==> src/rtl/keypad_scanner.sv <==
// Column-strobed key matrix scanner with per-key scan-count debounce and a one-entry event register.
// Define KEYPAD_RELEASE_EVENTS_EN to emit release events; otherwise releases update key_state silently.
module keypad_scanner #(
  parameter int ROWS          = 4,
  parameter int COLS          = 4,
  parameter int SETTLE_CYCLES = 4,
  parameter int STABLE_SCANS  = 4
) (
  input  logic                            clock,
  input  logic                            reset,
  output logic [COLS-1:0]                 col_drive_n,
  input  logic [ROWS-1:0]                 row_in_n,
  output logic                            key_valid,
  input  logic                            key_ready,
  output logic [$clog2(ROWS*COLS)-1:0]    key_code,
  output logic                            key_pressed,
  output logic [ROWS*COLS-1:0]            key_state
);

  localparam int KEYS = ROWS * COLS;
  localparam int KW   = $clog2(KEYS);
  localparam int CW   = $clog2(STABLE_SCANS) + 1;
  localparam int SW   = $clog2(SETTLE_CYCLES);
  localparam int CLW  = $clog2(COLS);

  typedef enum logic {
    SETTLE,
    SAMPLE
  } fsm_e;

  fsm_e              fsm_q, fsm_d;
  logic [SW-1:0]     settle_q, settle_d;
  logic [CLW-1:0]    col_q, col_d;
  logic [COLS-1:0]   col_drive_n_q, col_drive_n_d;

  logic [ROWS-1:0]   sync1_q, sync2_q;
  logic [ROWS-1:0]   raw;

  logic [CW-1:0]     cnt_q [KEYS];
  logic [CW-1:0]     cnt_d [KEYS];
  logic [KEYS-1:0]   key_state_q, key_state_d;
  logic              key_valid_q, key_valid_d;
  logic [KW-1:0]     key_code_q, key_code_d;
  logic              key_pressed_q, key_pressed_d;
  logic              slot_free;

  // Two-flop synchroniser; idle rows are high, so flops reset to ones.
  always_ff @(posedge clock or posedge reset) begin
    if (reset) begin
      sync1_q <= '1;
      sync2_q <= '1;
    end else begin
      sync1_q <= row_in_n;
      sync2_q <= sync1_q;
    end
  end

  assign raw = ~sync2_q;

  // State register
  always_ff @(posedge clock or posedge reset) begin
    if (reset) begin
      fsm_q         <= SETTLE;
      settle_q      <= '0;
      col_q         <= '0;
      col_drive_n_q <= ~(COLS'(1));
    end else begin
      fsm_q         <= fsm_d;
      settle_q      <= settle_d;
      col_q         <= col_d;
      col_drive_n_q <= col_drive_n_d;
    end
  end

  // Next-state logic
  always_comb begin
    fsm_d    = fsm_q;
    settle_d = settle_q;
    col_d    = col_q;
    case (fsm_q)
      SETTLE: begin
        if (settle_q == SW'(SETTLE_CYCLES - 1)) begin
          fsm_d    = SAMPLE;
          settle_d = '0;
        end else begin
          settle_d = settle_q + SW'(1);
        end
      end
      SAMPLE: begin
        fsm_d = SETTLE;
        col_d = (col_q == CLW'(COLS - 1)) ? '0 : col_q + CLW'(1);
      end
      default: fsm_d = SETTLE;
    endcase
  end

  assign slot_free = !key_valid_q || key_ready;

  // Output / debounce logic, evaluated for the current column during SAMPLE
  always_comb begin
    logic [KW-1:0] k;
    logic          toggled;
    col_drive_n_d = ~(COLS'(1) << col_d);
    cnt_d         = cnt_q;
    key_state_d   = key_state_q;
    key_valid_d   = key_valid_q && !key_ready;
    key_code_d    = key_code_q;
    key_pressed_d = key_pressed_q;
    k             = '0;
    toggled       = 1'b0;
    if (fsm_q == SAMPLE) begin
      for (int unsigned r = 0; r < ROWS; r++) begin
        k = KW'(r * COLS) + KW'(col_q);
        if (raw[r] == key_state_q[k]) begin
          cnt_d[k] = '0;
        end else if (cnt_q[k] < CW'(STABLE_SCANS - 1)) begin
          cnt_d[k] = cnt_q[k] + CW'(1);
        end else begin
`ifndef KEYPAD_RELEASE_EVENTS_EN
          // Silent releases bypass the slot and the one-toggle-per-sample limit.
          if (key_state_q[k]) begin
            key_state_d[k] = 1'b0;
            cnt_d[k]       = '0;
          end else
`endif
          if (!toggled && slot_free) begin
            toggled        = 1'b1;
            key_state_d[k] = ~key_state_q[k];
            cnt_d[k]       = '0;
            key_valid_d    = 1'b1;
            key_code_d     = k;
            key_pressed_d  = ~key_state_q[k];
          end
        end
      end
    end
  end

  always_ff @(posedge clock or posedge reset) begin
    if (reset) begin
      for (int unsigned i = 0; i < KEYS; i++) begin
        cnt_q[i] <= '0;
      end
      key_state_q   <= '0;
      key_valid_q   <= 1'b0;
      key_code_q    <= '0;
      key_pressed_q <= 1'b0;
    end else begin
      cnt_q         <= cnt_d;
      key_state_q   <= key_state_d;
      key_valid_q   <= key_valid_d;
      key_code_q    <= key_code_d;
      key_pressed_q <= key_pressed_d;
    end
  end

  assign col_drive_n = col_drive_n_q;
  assign key_valid   = key_valid_q;
  assign key_code    = key_code_q;
  assign key_pressed = key_pressed_q;
  assign key_state   = key_state_q;

endmodule

==> config.mk <==
export PLATFORM = asap7
export DESIGN_NAME = keypad_scanner
export DESIGN_NICKNAME = d
export VERILOG_FILES = /design/src/rtl/keypad_scanner.sv
export SDC_FILE = /design/constraint.sdc
export NUM_CORES = 1
export LEC_CHECK = 0
export BUFFER_PORTS_ARGS = -buffer_cell BUFx2_ASAP7_75t_R
export CAP_MARGIN = 30
export CORE_UTILIZATION = 55
export CORNER = TC
export DETAILED_ROUTE_END_ITERATION = 16
export PLACE_DENSITY = 0.88
export SETUP_SLACK_MARGIN = 15.0
export SYNTH_ARGS = -nofsm -noshare
export SYNTH_HDL_FRONTEND = slang
export SYNTH_SLANG_ARGS = --single-unit
==> constraint.sdc <==
# times in ps, capacitances in fF
create_clock -name clock -period 430 [get_ports clock]
set_input_delay 107.5 -clock clock [delete_from_list [all_inputs] [get_ports clock]]
set_output_delay 107.5 -clock clock [all_outputs]
set_load 2 [all_outputs]
### Word level (Yosys, flattened, before mapping)

Index checks and enable logic that the tools add are counted.

* ROM bits: 0
* memory bits (writable): 0
* input bits: 7
* output and inout bits: 26
* latch bits: 0
* memories: 0
* register bits after elaboration: 87

* eq/ne operators: 6
* div/mod/pow operators: 0
* bitwise operators: 27
* mux-type cells: 151
* $mul: 0
* add/sub/neg operators: 9
* $lt $le $gt $ge: 20
* reduce and logical (&&, ||, !) cells: 18
* shift operators: 1

Operator list (count)
* 2-to-1 mux 48 bit: 19
* 2-to-1 mux 16 bit: 19
* AND 48 bit: 4
* bitwise mux 48 bit: 4
* inverter 48 bit: 4
* AND 16 bit: 4
* bitwise mux 16 bit: 4
* 2-to-1 mux 4 bit: 16
* 2-to-1 mux 1 bit: 57
* binary-select mux 3 bit (select 4 bit): 4
* demux 3 bit (select 4 bit): 4
* inverter 16 bit: 3
* 2-to-1 mux 3 bit: 12
* greater-or-equal comparator 5 bit (second input constant): 4
* < comparator 5 x 1 -> 1 bit (second input constant): 4
* inverter 4 -> 16 bit: 1
* < comparator 4 x 5 -> 1 bit (second input constant): 3
* inverter 4 -> 5 bit: 3
* adder 3 x 1 -> 3 bit (second input constant): 4
* binary-select mux 1 bit (select 4 bit): 3
* demux 1 bit (select 4 bit): 3
* greater-or-equal comparator 4 x 1 -> 1 bit (second input constant): 3
* logical AND 1 bit: 12
* < comparator 3 x 2 -> 1 bit (second input constant): 4
* other kinds (18): 34

### Depth between registers and ports, before layout

Gate-level depths: netlist (run 1).

* depth after elaboration: 29
* mapped depth: 11
* depth with buffers taken out: 7

### Worst setup path after synthesis (run 1)

Ideal clock, no wire load.

* kind: register to register
* from: register col_q[0]
* to: register key_state_q[13] (netlist: key_state[13])
* cell stages (with the launch flop): 11
* slack: 81.1 ps
* path buffers: 3
* arrival: 330.0 ps
* cell sequence: DFFASRHQNx1 -> BUFx6f -> BUFx12f -> NAND2x1 -> OA211x2 -> OR3x1 -> OAI21x1 -> BUFx6f -> AND4x2 -> AO31x2 -> AO22x2

* longest elaborated chain between the ends: 28
* elaborated cells between the ends (all ways): 103
* classes of those cells: add/sub: 3; order compare: 10; eq/ne: 4; mux: 63; bitwise: 14; reduce/logical: 9

Ends and longest elaborated chain
* start: declaration: line 33 `logic [CLW-1:0] col_q, col_d;`
* start signal: assignment: line 70 `col_q <= col_d;`
* inverter 2 -> 5 bit (not written as such): line 116 `end else if (cnt_q[k] < CW'(STABLE_SCANS - 1)) begin`
* binary-select mux 3 bit (select 4 bit): line 116
* 2-to-1 mux 3 bit (not written as such) (2 in series): line 116
* < comparator 3 x 2 -> 1 bit: line 116
* 2-to-1 mux 1 bit: line 116
* 2-to-1 mux 1 bit: line 114 `if (raw[r] == key_state_q[k]) begin`
* 2-to-1 mux 1 bit: line 111 `if (fsm_q == SAMPLE) begin`
* zero test 1 bit: line 126 `if (!toggled && slot_free) begin`
* [11 not listed]
* 2-to-1 mux 1 bit: line 114
* 2-to-1 mux 1 bit: line 111
* zero test 1 bit: line 126
* logical AND 1 bit: line 126
* 2-to-1 mux 16 bit: line 126
* 2-to-1 mux 16 bit: line 121 `if (key_state_q[k]) begin`
* 2-to-1 mux 16 bit: line 116
* 2-to-1 mux 16 bit *: line 114
* end signal: assignment: line 150 `key_state_q <= key_state_d;`
* end: declaration: line 41 `logic [KEYS-1:0] key_state_q, key_state_d;`

Mark *: on every way between the ends. The rest lies on a longest branch, timed or not. The select of a mux whose other input is x is not followed.
A chain may end at the register's enable or synchronous reset.

### Worst setup path in the final report (run 1)

* from: register col_q[0]
* to: register key_state_q[11] (netlist: key_state[11])

Same word-level chain as after synthesis.

==> results.ini, run 1 <==
[synthesis]
synth_compound_area_share_pct = 26.0
synth-async-reset-ratio_pct = 100
synthSimpleGateAreaFrac_pct = 21.2
synthAdderAreaFrac_pct = 0
syn_area_um2 = 74.7
yosysWarnings = 1
ys_seq_area_share_pct = 44.2
synth_flop_cell = DFFASRHQNx1
netlist_top_cells_area = DFFASRHQNx1 (44%), AO211x2 (5.6%), NOR2x1 (4.7%)
syn_area_per_cell_um2 = 0.150
netlist_instances = 497
synth_comb_area_leader = compound AO/OA/AOI/OAI gates
synthXorXnorAreaFrac_pct = 1.29
synth-seq-cells = 87
synth_area_leader_cell = DFFASRHQNx1
synth_top_area_share_pct = 44.2
yosysUniqueCellTypes = 38

[worst_setup_path]
critPathArrivalTime_ps = 444
crit_chain = INVx4 > AO211x2 > AO22x1 > AO21x1 > AO31x2 > AND5x1 > AO21x1
cpMaxStageDelayCell = DFFASRHQNx1
crit_buf_inv = 1
critPathCaptureType = register
worstSetupPathDepth = 7
critical_path_class = register to register
start_kind = register
crit_family = compound AO/OA/AOI/OAI gates
r2r_cells = 7
max_stage_delay_ps = 87
crit_path_frequent_cell = AO21x1
critPathRequiredTime_ps = 478
critical_path.max_fanout = 26

[timing]
final.min_clock_period_ps = 397
fin_crit_sh_pct = 92.3
finalSetupViolations = 0
fmaxAchievable_ghz = 2.52
fin_skew_ps = 5.88
tightest_slew_ps = 177
slew_headroom_pct = 44.7
rsz0062_at_grt = no
holdWs_ps = 39.9
final_max_slew_viol_count = 0
finalHoldViolCount = 0
fin_setup_tns_ps = 0

[placement]
io_buffers = 32
place_hpwl_mm = 1.13
gp_congestion = 0.633

[finish]
drive_gt1_share_pct = 27.8
regArea_um2 = 33.0
final_cell_mix = DFFASRHQNx1 (87), TIEHIx1 (87), INVx1 (55), NOR2x1 (40), AND2x2 (37)
multi_input_area_um2 = 36.2
fillers = 613
synthToLayoutAreaGrowth_pct = 12.0
insertedDiodeCount = 0
nets = 617

[routing]
routed_wl_mm = 1.53
wl_per_cell_um = 2.18
drt-vias-per-instance = 7.44
drtIter0Drc = 186
highest_layer = M5
post-route-drc-count = 0
wl_m2_um = 500
via_count = 5200
dr_wl_m3_um = 785
ant_nets = 0
wl_m4_um = 193
drt-pass1-iter-count = 4

[cts]
clk_latency_ps = 67
post_cts_resized = 0
cts_buffers = 9
cts_tree = done
cts_root_buffer = BUFx4
cts_setup_buffers = 0
cts_hold_buf = 0
cts.sinks = 87
htree_levels = 3
clk_pin_slew_ps = 26
clockBufferDepth = 2

[hold_path]
worstHoldPathType = primary input to register
hold_depth = 1

[grt]
grt_usage_pct = 10.6
grt_max_degree = 36
grt_first_pass_wirelength_mm = 2.43
overflow = 0
grt_pass1_vias = 4666

[status]
outcome = finished clean

[die]
dieWidth_um = 13.7
dieArea_um2 = 186
io_pins = 33
die_h_um = 13.7
core-area_um2 = 132
rows = 42
start_util_pct = 56.7

[power_and_ir_drop]
totalPowerFinal_uw = 425
max-vdd-ir-drop_v = 0.00192
pwr_density_cell_nw_per_um2 = 5080
leakagePower_nw = 61.5

[job]
max-cap-violations = 0

-- logic make-up after synthesis --
family / after synthesis
flip-flops: 87
AO/OA/AOI/OAI: 145
XOR/XNOR: 6
AND/OR/NAND/NOR: 173
buffers and inverters: 85
other: 1
-- stage by stage --
stage               cells  cell area, µm²  worst slack [ps]  util (%)
floorplan             583            78.4              81.1         -
global placement      683            81.7              51.2      62.0
detailed placement    683            81.7              42.3      62.0
CTS                   699            83.6              37.4      63.5
global route          699            83.6              25.0      63.5
finish                699            83.6              33.3      63.5
-- routing by layer --
metal,global-route usage [%],vias to the layer above
M7,0,-
M6,0,0
M3,22.0,461
M4,2.08,53
M1,-,1862
M5,3.68,0
M2,23.9,2824
-- cell usage after synthesis (all sizes together) (6+ instances only) --
cell and count:
DFFASRHQN 87, INV 58, NOR2 40, AND2 37, NAND2 35, AO21 30, BUF 27, OA211 20
AO211 18, AND3 17, OR3 16, AOI21 15, OAI22 13, OA21 12, OAI21 11, AO22 8
OR4 6, XNOR2 6
-- final cells by class --
type,instances,area share [%]
tie,87,4.55
timing repair buffer,43,4.29
multi-input combinational,324,43.3
clock inverter,3,0.314
sequential,87,39.4
tap,84,2.93
clock buffer,13,2.00
inverter,58,3.19
-- worst reg2reg max path, stage by stage, from the launching register on --
cell and delay (ps):
DFFASRHQNx1 87, INVx4 48, AO211x2 43, AO22x1 35, AO21x1 63, AO31x2 42
AND5x1 44, AO21x1 18
-- worst paths after layout --
path / endpoint / startpoint / slack, ps
setup / recovery: key_state[11] / col_q[0] / 33
hold / removal: sync1_q[3] / row_in_n[3] / 40
setup reg to reg: key_state[11] / col_q[0] / 33
hold reg to reg: sync2_q[0] / sync1_q[0] / 43
max in group asynchronous: col_drive_n[2] / reset / 259
min in group asynchronous: cnt_q[27] / reset / 62
-- where the power goes --
part	switching, mW	internal, mW	total (mW)	leakage [nW]
Sequential	0.0112	0.185	0.196	14.4
Combinational	0.0409	0.0297	0.0707	44.7
Clock	0.0821	0.0761	0.158	2.47
Total	0.134	0.291	0.425	61.5
-- flip-flops by register name, summed over array words and instances, names as in the netlist --
| signal | flops |
|---|---|
| cnt_q | 48 |
| key_state | 16 |
| col_drive_n | 4 |
| key_code | 4 |
| sync1_q | 4 |
| sync2_q | 4 |
| col_q | 2 |
| settle_q | 2 |
| fsm_q | 1 |
| key_pressed | 1 |
| key_valid | 1 |
Power figures use the tool's default switching activity.
==> inputs of run 2 (changes only) <==
- ABC_AREA: unset -> 1
- CORE_UTILIZATION: 55 -> 56
- PLACE_DENSITY: 0.88 -> 0.89
==> results.ini, run 2 <==
[status]
outcome = finished clean

[timing]
fin_setup_tns_ps = 0  ; unchanged
slew_headroom_pct = 68.0  ; +23 points
fmaxAchievable_ghz = 2.50  ; -0.69%
rsz0062_at_grt = no
fin_skew_ps = 4.94  ; -0.938 ps
finalHoldViolCount = 0  ; unchanged
final.setup.worst_slack_ps = 30.5  ; -2.75 ps
final.min_clock_period_ps = 399  ; +2.75 ps
tightest_slew_ps = 102  ; -74.5 ps
finalSetupViolations = 0  ; unchanged
final_max_slew_viol_count = 0  ; unchanged
holdWs_ps = 39.7  ; -0.200 ps
fin_crit_sh_pct = 92.9  ; +0.64 points

[worst_setup_path]
r2r_start = col_q[0]
critical_path.max_fanout = 12  ; -54%
critical_path_class = register to register
cp-startpoint = col_q[0]
worstReg2RegEnd = key_state[13]
critPathCaptureType = register
cp-endpoint = key_state[13]
reg2reg_slack_ps = 31  ; -3 ps
start_kind = register
r2r_cells = 13  ; +6
critPathArrivalTime_ps = 447  ; +3 ps
critPathRequiredTime_ps = 478  ; about the same

[die]
core-area_um2 = 137  ; +4.3%
io_pins = 33  ; unchanged
dieArea_um2 = 193  ; +3.5%
dieWidth_um = 13.9  ; +1.7%
die_h_um = 13.9  ; +1.7%
rows = 43  ; +2.4%
start_util_pct = 57.6  ; +0.91 points

[cts]
cts.sinks = 87  ; unchanged
cts_tree = done
htree_levels = 3  ; unchanged
cts_hold_buf = 0  ; unchanged
cts_root_buffer = BUFx4
clk_latency_ps = 65  ; -2 ps
clockBufferDepth = 2  ; unchanged
cts_buffers = 9  ; unchanged
clk_pin_slew_ps = 26  ; about the same

[routing]
wl_m2_um = 506  ; +1.2%
drtIter0Drc = 151  ; -19%
ant_nets = 0  ; unchanged
wl_per_cell_um = 1.87  ; -14%
via_count = 5486  ; +5.5%
drt-pass1-iter-count = 3  ; -1
routed_wl_mm = 1.56  ; +2.2%
dr_wl_m3_um = 821  ; +4.6%
drt-vias-per-instance = 6.58  ; -12%
highest_layer = M5
post-route-drc-count = 0  ; unchanged
wl_m4_um = 197  ; +2.1%

[grt]
grt_first_pass_wirelength_mm = 2.53  ; +4.2%
overflow = 0  ; unchanged
grt_pass1_vias = 5069  ; +8.6%
grt_max_degree = 31  ; -14%
grt_usage_pct = 10.2  ; -0.39 points

[placement]
gp_congestion = 0.581  ; -8.1%
placedInstanceArea_um2 = 87.4  ; +7.0%
pre_cts_slack_ps = -17.5  ; -59.8 ps
place_hpwl_mm = 1.15  ; +2.0%
io_buffers = 32  ; unchanged

[power_and_ir_drop]
pwr_density_cell_nw_per_um2 = 4410  ; -13%
totalPowerFinal_uw = 410  ; -3.5%
leakagePower_nw = 72.6  ; +18%
max-vdd-ir-drop_v = 0.00188  ; -1.9%

[finish]
final_cell_mix = INVx1 (92), DFFASRHQNx1 (87), TIEHIx1 (87), NAND2x1 (82), NOR2x1 (68)
final_common_cell = INVx1
regArea_um2 = 33.0  ; unchanged
multi_input_area_um2 = 39.0  ; +7.7%
nets = 750  ; +22%
fillers = 640  ; +4.4%
largest_reg_flops = 48  ; unchanged
drive_gt1_share_pct = 24.2  ; -3.6 points
synthToLayoutAreaGrowth_pct = 17.3
insertedDiodeCount = 0  ; unchanged
final_area_um2 = 92.8  ; +11%
regMostFlops = cnt_q

[synthesis]
synth-async-reset-ratio_pct = 100  ; unchanged
yosysWarnings = 1  ; unchanged
syn_area_um2 = 79.1  ; +6.0%
synth-seq-cells = 87  ; unchanged
netlist_instances = 580  ; +17%
netlist_top_cells_area = DFFASRHQNx1 (42%), NAND2x1 (9.2%), NOR2x1 (7.6%)
ys_seq_area_share_pct = 41.7  ; -2.5 points
synthTopCellsByCount = INVx1 (94), DFFASRHQNx1 (87), NAND2x1 (83)
synth_flop_cell = DFFASRHQNx1
yosysUniqueCellTypes = 35  ; -7.9%
syn_area_per_cell_um2 = 0.136  ; -9.2%
synth_top_area_share_pct = 41.7  ; -2.5 points
yosysMostFrequentCell = INVx1
synth_area_leader_cell = DFFASRHQNx1

[hold_path]
worstHoldPathType = primary input to register

[job]
max-cap-violations = 0  ; unchanged

==> run 2: metal layers <==
metal | vias to the layer above | global-route usage (%)
M7 | - | 0
M6 | 0 | 0
M5 | 0 | 2.80
M4 | 33 | 2.15
M3 | 395 | 21.2
M2 | 3002 | 23.6
M1 | 2056 | -
==> run 2: timing repair <==
action / in CTS / in global routing
pin swaps: 4 / 6
resized for setup: 6 / 4
setup endpoints to repair: 40 / 32
gates cloned: 2 / 0
setup buffers: 18 / 13
==> run 2: how the worst min path moves through the flow <==
stage	start	end	slack (ps)	cells after the start
finish	row_in_n[3]	sync1_q[3]	40	1
global route	row_in_n[3]	sync1_q[3]	33	1
CTS	row_in_n[2]	sync1_q[2]	38	1
detailed placement	sync1_q[2]	sync2_q[2]	48	1
global placement	sync1_q[0]	sync2_q[0]	47	1
floorplan	sync1_q[0]	sync2_q[0]	47	1
==> run 2: area by class of cell <==
| class | instances | share of cell area [%] |
|---|---|---|
| tie | 87 | 4.10 |
| sequential | 87 | 35.5 |
| inverter | 105 | 5.29 |
| clock buffer | 14 | 1.74 |
| timing repair buffer | 87 | 8.50 |
| tap | 86 | 2.70 |
| multi-input combinational | 366 | 42.0 |
| clock inverter | 2 | 0.157 |
==> run 2: stage by stage <==
stage	std cells	util [%]
final	834	67.6
after global routing	834	67.6
after CTS	821	66.7
after detailed placement	785	63.7
after global placement	785	63.7
after floorplan	666	-
==> run 2: where the power goes <==
group          leakage (nW)  internal, mW  switching, mW
sequential             14.3         0.178        0.00796
clock                  2.15        0.0693         0.0797
combinational          56.2        0.0279         0.0466
total                  72.6         0.276          0.134
==> run 2: worst max-delay path: stages, from the launching register on <==
cell and delay [ps]:
DFFASRHQNx1 63, BUFx6f 24, BUFx4 40, NOR2x1 22, OAI21x1 26, INVx1 19
NOR3x1 20, OAI21x1 20, BUFx3 30, NAND3x2 30, NAND2x1 19, NAND2x2 29
NOR3x1 19, NOR2x1 14
==> run 2: kinds of logic (layout without fill, tap and decap cells) <==
group	Yosys count	after routing	synth area share, %
other	1	87	0.0553
AO/OA/AOI/OAI	133	133	20.1
flip-flops	87	87	41.7
AND/OR/NAND/NOR	225	225	27.2
XOR/XNOR	8	8	1.62
buffers and inverters	126	208	9.31
